## src/rtl/program_loader_pkg.sv

```systemverilog
// Shared definitions for the program loader: state encoding and the default
// address/data widths that the PC and program RAM are built with.
package program_loader_pkg;

  // Widths shared with the program counter and the 16-word RAM.
  localparam int ADDR_W_DEF = 4;
  localparam int DATA_W_DEF = 8;
  localparam int DEPTH_DEF  = 16;

  // Fixed 3-bit state codes, kept stable so debug probes decode them the same way.
  localparam logic [2:0] ENC_IDLE   = 3'd0;
  localparam logic [2:0] ENC_WAIT   = 3'd1;
  localparam logic [2:0] ENC_WRITE  = 3'd2;
  localparam logic [2:0] ENC_REWIND = 3'd3;
  localparam logic [2:0] ENC_DONE   = 3'd4;

  typedef enum logic [2:0] {
    LD_IDLE   = ENC_IDLE,
    LD_WAIT   = ENC_WAIT,
    LD_WRITE  = ENC_WRITE,
    LD_REWIND = ENC_REWIND,
    LD_DONE   = ENC_DONE
  } state_t;

endpackage

```

## src/rtl/program_loader.sv

```systemverilog
// Program loader: takes program words over a valid/ready handshake, writes
// them to RAM through the PC parallel-load path, rewinds the PC to 0 at the
// end and holds the CPU off for the whole load. All outputs come from flops
// that are decoded from the next state, so they are glitch-free and drop
// immediately on an asynchronous RESET.
module program_loader
  import program_loader_pkg::*;
#(
  parameter int ADDR_W = ADDR_W_DEF,
  parameter int DATA_W = DATA_W_DEF,
  parameter int DEPTH  = DEPTH_DEF
) (
  input  logic              CLK,
  input  logic              RESET,
  input  logic              start,
  input  logic              abort,
  input  logic              in_valid,
  input  logic [DATA_W-1:0] in_data,
  output logic              in_ready,
  output logic [ADDR_W-1:0] addr_out,
  output logic              load,
  output logic [DATA_W-1:0] ram_data,
  output logic              ram_we,
  output logic              cpu_hold,
  output logic              busy,
  output logic              done,
  output logic [ADDR_W:0]   loaded_count
);

  // Final address of a full load; the address counter stops here and never wraps.
  localparam logic [ADDR_W-1:0] LAST_ADDR = ADDR_W'(DEPTH - 1);
  localparam logic [ADDR_W-1:0] ADDR_ONE  = {{(ADDR_W-1){1'b0}}, 1'b1};
  localparam logic [ADDR_W:0]   CNT_ONE   = {{ADDR_W{1'b0}}, 1'b1};

  state_t              state_q, state_d;
  logic [ADDR_W-1:0]   addr_q, addr_d;
  logic [DATA_W-1:0]   data_q, data_d;
  logic [ADDR_W:0]     count_q, count_d;

  logic                in_ready_q, in_ready_d;
  logic                ram_we_q, ram_we_d;
  logic                load_q, load_d;
  logic                done_q, done_d;
  logic                busy_q, busy_d;
  logic [ADDR_W-1:0]   addr_out_q, addr_out_d;

  // Next-state, address counter, data capture and loaded-word count.
  always_comb begin
    state_d = state_q;
    addr_d  = addr_q;
    data_d  = data_q;
    count_d = count_q;
    case (state_q)
      LD_IDLE: begin
        if (start) begin
          state_d = LD_WAIT;
          addr_d  = {ADDR_W{1'b0}};
          count_d = {(ADDR_W+1){1'b0}};
        end else begin
          state_d = LD_IDLE;
        end
      end
      LD_WAIT: begin
        // abort wins over a simultaneous word; that word is not taken.
        if (abort) begin
          state_d = LD_REWIND;
        end else if (in_valid) begin
          state_d = LD_WRITE;
          data_d  = in_data;
        end else begin
          state_d = LD_WAIT;
        end
      end
      LD_WRITE: begin
        // The write happens this cycle regardless; only the follow-on changes.
        count_d = count_q + CNT_ONE;
        if ((addr_q == LAST_ADDR) || abort) begin
          state_d = LD_REWIND;
        end else begin
          state_d = LD_WAIT;
          addr_d  = addr_q + ADDR_ONE;
        end
      end
      LD_REWIND: begin
        state_d = LD_DONE;
      end
      LD_DONE: begin
        state_d = LD_IDLE;
      end
      default: begin
        state_d = LD_IDLE;
      end
    endcase
  end

  // Output decode from the next state so each output is a plain flop.
  always_comb begin
    in_ready_d = 1'b0;
    ram_we_d   = 1'b0;
    load_d     = 1'b0;
    done_d     = 1'b0;
    busy_d     = 1'b0;
    addr_out_d = {ADDR_W{1'b0}};
    case (state_d)
      LD_IDLE: begin
        busy_d = 1'b0;
      end
      LD_WAIT: begin
        in_ready_d = 1'b1;
        busy_d     = 1'b1;
      end
      LD_WRITE: begin
        ram_we_d   = 1'b1;
        load_d     = 1'b1;
        busy_d     = 1'b1;
        addr_out_d = addr_d;
      end
      LD_REWIND: begin
        // PC parallel-loads address 0 so the CPU restarts at the program head.
        load_d = 1'b1;
        busy_d = 1'b1;
      end
      LD_DONE: begin
        done_d = 1'b1;
        busy_d = 1'b1;
      end
      default: begin
        busy_d = 1'b0;
      end
    endcase
  end

  // State and datapath registers, cleared immediately by RESET.
  always_ff @(posedge CLK or posedge RESET) begin
    if (RESET) begin
      state_q <= LD_IDLE;
      addr_q  <= {ADDR_W{1'b0}};
      data_q  <= {DATA_W{1'b0}};
      count_q <= {(ADDR_W+1){1'b0}};
    end else begin
      state_q <= state_d;
      addr_q  <= addr_d;
      data_q  <= data_d;
      count_q <= count_d;
    end
  end

  // Output registers; RESET drops ram_we, load and cpu_hold without a clock edge.
  always_ff @(posedge CLK or posedge RESET) begin
    if (RESET) begin
      in_ready_q <= 1'b0;
      ram_we_q   <= 1'b0;
      load_q     <= 1'b0;
      done_q     <= 1'b0;
      busy_q     <= 1'b0;
      addr_out_q <= {ADDR_W{1'b0}};
    end else begin
      in_ready_q <= in_ready_d;
      ram_we_q   <= ram_we_d;
      load_q     <= load_d;
      done_q     <= done_d;
      busy_q     <= busy_d;
      addr_out_q <= addr_out_d;
    end
  end

  assign in_ready     = in_ready_q;
  assign ram_we       = ram_we_q;
  assign load         = load_q;
  assign done         = done_q;
  assign busy         = busy_q;
  assign cpu_hold     = busy_q;
  assign addr_out     = addr_out_q;
  assign ram_data     = data_q;
  assign loaded_count = count_q;

endmodule

```

## config.mk

```make
export PLATFORM = asap7
export DESIGN_NAME = program_loader
export DESIGN_NICKNAME = d
export VERILOG_FILES = /design/src/rtl/program_loader_pkg.sv /design/src/rtl/program_loader.sv
export SDC_FILE = /design/constraint.sdc
export NUM_CORES = 1
export LEC_CHECK = 0
export ABC_CLOCK_PERIOD_IN_PS = 630
export BUFFER_PORTS_ARGS = -buffer_cell BUFx2_ASAP7_75t_R
export CORE_MARGIN = 3
export CORE_UTILIZATION = 45
export CORNER = TC
export DETAILED_ROUTE_END_ITERATION = 6
export GPL_ROUTABILITY_DRIVEN = 1
export GPL_TIMING_DRIVEN = 0
export PLACE_DENSITY_LB_ADDON = 0.15
export SYNTH_ARGS = -nofsm -noshare
export SYNTH_HDL_FRONTEND = slang
export SYNTH_SLANG_ARGS = --single-unit
```

## constraint.sdc

```tcl
# times in ps, capacitances in fF
create_clock -name CLK -period 630 [get_ports CLK]
set_input_delay 126 -clock CLK [delete_from_list [all_inputs] [get_ports CLK]]
set_output_delay 126 -clock CLK [all_outputs]
set_load 2 [all_outputs]
```

---- Word-level counts from Yosys, hierarchy flattened ----
Cells that the tools add are included.
cells by class
  $add $sub $neg .......................... 2
  multipliers ............................. 0
  div/mod/pow operators ................... 0
  order comparisons ....................... 0
  eq/ne operators ......................... 9
  shift operators ......................... 0
  mux-type cells .......................... 16
  bitwise operators ....................... 1
  reductions and logical operators ........ 7
operator list
  cell                                                                   count
  3-bit by 2-bit equality test with 1-bit output, second input constant  4
  4-bit two-way mux                                                      3
  3-bit one-hot mux with 4 select lines                                  1
  5-bit one-hot mux with 2 select lines                                  1
  4-bit one-hot mux with 2 select lines                                  1
  3-bit by 1-bit equality test with 1-bit output, second input constant  2
  1-bit two-way mux                                                      6
  2-bit two-way mux                                                      3
  5-bit by 1-bit adder with 5-bit output, second input constant          1
  5-bit two-way mux                                                      1
  4-bit by 1-bit adder with 4-bit output, second input constant          1
  4-bit equality test, second input constant                             1
  4-bit OR reduction                                                     1
  3-bit equality test, second input constant                             1
  3-bit logical NOT                                                      1
  3-bit AND reduction                                                    1
  2-bit inequality test, second input constant                           1
  2-bit AND reduction                                                    1
  2-bit nonzero test                                                     1
  2-bit OR reduction                                                     1
  1-bit logical OR                                                       1
  1-bit NOT                                                              1
word-level totals
  flip-flop bits (word level) ............. 29
  latch bits .............................. 0
  memory bits (writable) .................. 0
  bits in read-only memories .............. 0
  input port bits ......................... 13
  output and inout bits ................... 23
  word-level logic and storage cells ...... 45
  memories kept ........................... 0

---- Logic depth before layout (Yosys ltp) ----
  depth in word-level cells ............... 7
  gate-level depth with buffers ........... 6
  gate-level depth less buffers ........... 5

---- Worst setup path before layout ----
Ideal clock, no wire load.
  kind .................................... input port to flip-flop
  start point ............................. input port in_valid
  end point ............................... register data_q[0] (netlist: ram_data[0])
  arrival ................................. 239.3 ps
  setup slack ............................. 371.9 ps
  cell stages on the path ................. 5
  path buffers ............................ 1
  path through ............................ INVx1 > OR5x1 > INVx1 > BUFx6f > OA21x2
between the ends
  word-level cells in the longest chain between the ends .. 1
RTL lines
  item                                  RTL line               source
  from (decl)                           program_loader.sv:17   input logic in_valid,
  3-bit AND reduction (no source line)  n/a
  to (signal assigned)                  program_loader.sv:138  data_q <= {DATA_W{1'b0}};
  to (signal assigned)                  program_loader.sv:143  data_q <= data_d;
  to (decl)                             program_loader.sv:37   logic [DATA_W-1:0] data_q, data_d;
No other way between the ends.
A chain may end at the register's enable or synchronous reset.

---- Worst setup path after layout ----
  start point ............................. register load_q (netlist: load)
  end point ............................... output port load
RTL lines
  item                    RTL line               source
  from (decl)             program_loader.sv:42   logic load_q, load_d;
  from (signal assigned)  program_loader.sv:160  load_q <= load_d;
  to (decl)               program_loader.sv:21   output logic load,
No word-level cell between the ends.

==> results.toml <==
[timing]
hold_ws_ps = 68.99
post-route-min-period_ps = 334.6
finalCritPeriodShare_pct = 53.11
skew_ps = 6.202
hold_viol_final = 0
worst_slew_pin_slew_ps = 223.3
fmax_mhz = 2989
drv_slew = 0
rsz0062_at_grt = "no"
finalSetupViolations = 0
fin_tns_setup_ps = 0
slew_headroom_pct = 30.22

[detailed_routing]
initialDrtViolationCount = 39
first_pass_iters = 2
wl_per_cell_um = 1.654
ant_nets = 0
drcViolationCount = 0
via_per_inst = 5.476
dr_total_vias = 1347
drt_wl_total_um = 407

[yosys]
synth_compound_area_share_pct = 15.31
synth_top_area_share_pct = 52.94
ys.flop_type = "DFFASRHQNx1"
postSynthAreaPerCell_um2 = 0.1432
synth.ff_latch_count = 27
synth_area_um2 = 19.33
synth_adder_area_share_pct = 0
synthCells = 135
synth-async-reset-ratio_pct = 100.0
synthSimpleGateAreaFrac_pct = 21.49
synth_area_leaders = "DFFASRHQNx1 53%, INVx1 6.6%, OA21x2 5.8%"
synth_cell_types = 27
synth_xor_xnor_area_share_pct = 0
synth_comb_area_leader = "simple AND/OR/NAND/NOR gates"
ys_seq_area_share_pct = 52.94
synth_top_cell_by_area = "DFFASRHQNx1"
yosysWarnings = 1

[power]
total_leakage_power_nw = 17.17
powerDensity_mw_per_mm2 = 8117
power.total_mw = 0.2012
ir_worst_vdd_uv = 2001

[place]
port_buffers = 35
gp_congestion = 0.4992
dpl.hpwl_um = 335.3

[worst_setup_path]
crit_end = "load"
reg2reg_to = "addr_out[2]"
path_class = "reg2out"
crit_required_ps = 504
start_kind = "register"
end_kind = "primary output"
setup.worst_path.start = "load"
r2r_cells = 5
arrival_ps = 209
r2r_start = "load"
reg2reg_slack_ps = 374
cp_max_fo = 10

[cells_and_area]
diodes = 0
syn_to_final_growth_pct = 28.21
fin_nets = 214
drive_gt1_share_pct = 37.00
utilization_pct = 61.59
filler_cell_count = 235

[run]
cap_violations = 0

[clock_network]
ctsHoldBuffers = 0
cts_root_buf = "BUFx2"
cts_tree = "done"
cts_max_level = 1
numCtsBuffers = 3
clkTransAtPathRegs_ps = 46
cts.sinks = 27
clk_latency_ps = 52
ctsResizeCount = 0
clockBufferDepth = 2
cts_setup_buffers = 0

[status]
outcome = "completed"

[global_routing]
gr-total-overflow = 0
grt_pass1_wl_um = 652
grt_max_degree = 28
grt.total_usage_pct = 3.145
grt_pass1_vias = 1317

[floorplan]
die_area_um2 = 157.6
ios = 36
die_h_um = 12.55
num_rows = 23
core-area_um2 = 40.24
start_util_pct = 48.04
fp.dieW_um = 12.55

[worst_hold_path]
hold_class = "reg2reg"
min_from = "ram_data[0]"
cells in the final DEF (no fill, tap or decap), drive strengths merged:
master / n
AND2: 4
AND3: 4
AND4: 3
AND5: 2
AO21: 7
AO22: 2
AOI21: 1
BUF: 44
DFFASRHQN: 27
INV: 31
NAND2: 4
NAND3: 1
NOR2: 7
OA21: 11
OA211: 2
OAI21: 4
OAI22: 1
OR2: 11
OR3: 3
OR4: 1
OR5: 3
TIEHI: 27
critical path: stages, from the launching register on:
cell,delay (ps)
DFFASRHQNx1,88
INVx2,36
BUFx2,31
synthesized netlist by cell type (2+ instances only):
library cell / number
AND4x1: 3
OR2x2: 11
OA21x2: 11
NOR2x1: 7
AO22x1: 2
AND2x4: 2
OA211x2: 2
AND5x1: 2
AND2x2: 2
BUFx6f: 2
DFFASRHQNx1: 27
OR3x1: 3
INVx1: 29
OAI21x1: 4
NAND2x1: 4
OR5x1: 3
AND3x1: 4
AO21x1: 7
BUFx3: 2
layer usage:
layer / wire length [um] / GRT usage, %
M7: 0 / 0
M6: 0 / 0
M5: 29 / 1.471
M4: 46 / 1.912
M3: 195 / 6.263
M2: 136 / 5.734
report_power, final:
| group | total (mW) | switching [mW] | internal, mW |
|---|---|---|---|
| Clock | 0.0263 | 0.0147 | 0.0116 |
| Sequential | 0.0757 | 0.0113 | 0.0644 |
| Combinational | 0.0992 | 0.0520 | 0.0472 |
| Total | 0.201 | 0.0780 | 0.123 |
cell families after synthesis:
group / Yosys count
DFF: 27
other: 1
and+or+nand+nor: 43
AOI/OAI and AO/OA: 28
buffers and inverters: 36
sequential cells by signal, indices dropped and copies added (netlist names):
signal,flops
done,1
addr_out,4
ram_data,8
addr_q,4
loaded_count,5
busy,1
state_q,1
in_ready,1
load,1
ram_we,1
layout make-up:
class / count / area [um^2] / area share [%]
Sequential cell: 27 / 10.24 / 41.29
Multi-Input combinational cell: 71 / 7.115 / 28.71
Timing Repair Buffer: 35 / 2.552 / 10.29
Inverter: 31 / 1.400 / 5.647
Tap cell: 46 / 1.341 / 5.412
Tie cell: 27 / 1.181 / 4.765
Buffer: 5 / 0.5395 / 2.176
Clock buffer: 4 / 0.4228 / 1.706
through the flow:
step	cells	setup WS (ps)	area (um^2)
final	246	295.4	24.79
after global routing	246	288.6	24.79
after CTS	246	296.2	24.79
after detailed placement	242	342.3	24.36
after global placement	242	344.7	24.36
after floorplan	161	371.9	20.47
worst min path at each step:
stage / endpoint / slack, ps / cells after the start
floorplan: addr_q[2] / 72 / 2
global placement: ram_data[3] / 72 / 2
detailed placement: ram_data[0] / 72 / 2
CTS: ram_data[0] / 69 / 2
global route: ram_data[7] / 72 / 2
finish: ram_data[0] / 69 / 2
Power figures use the tool's default switching activity.
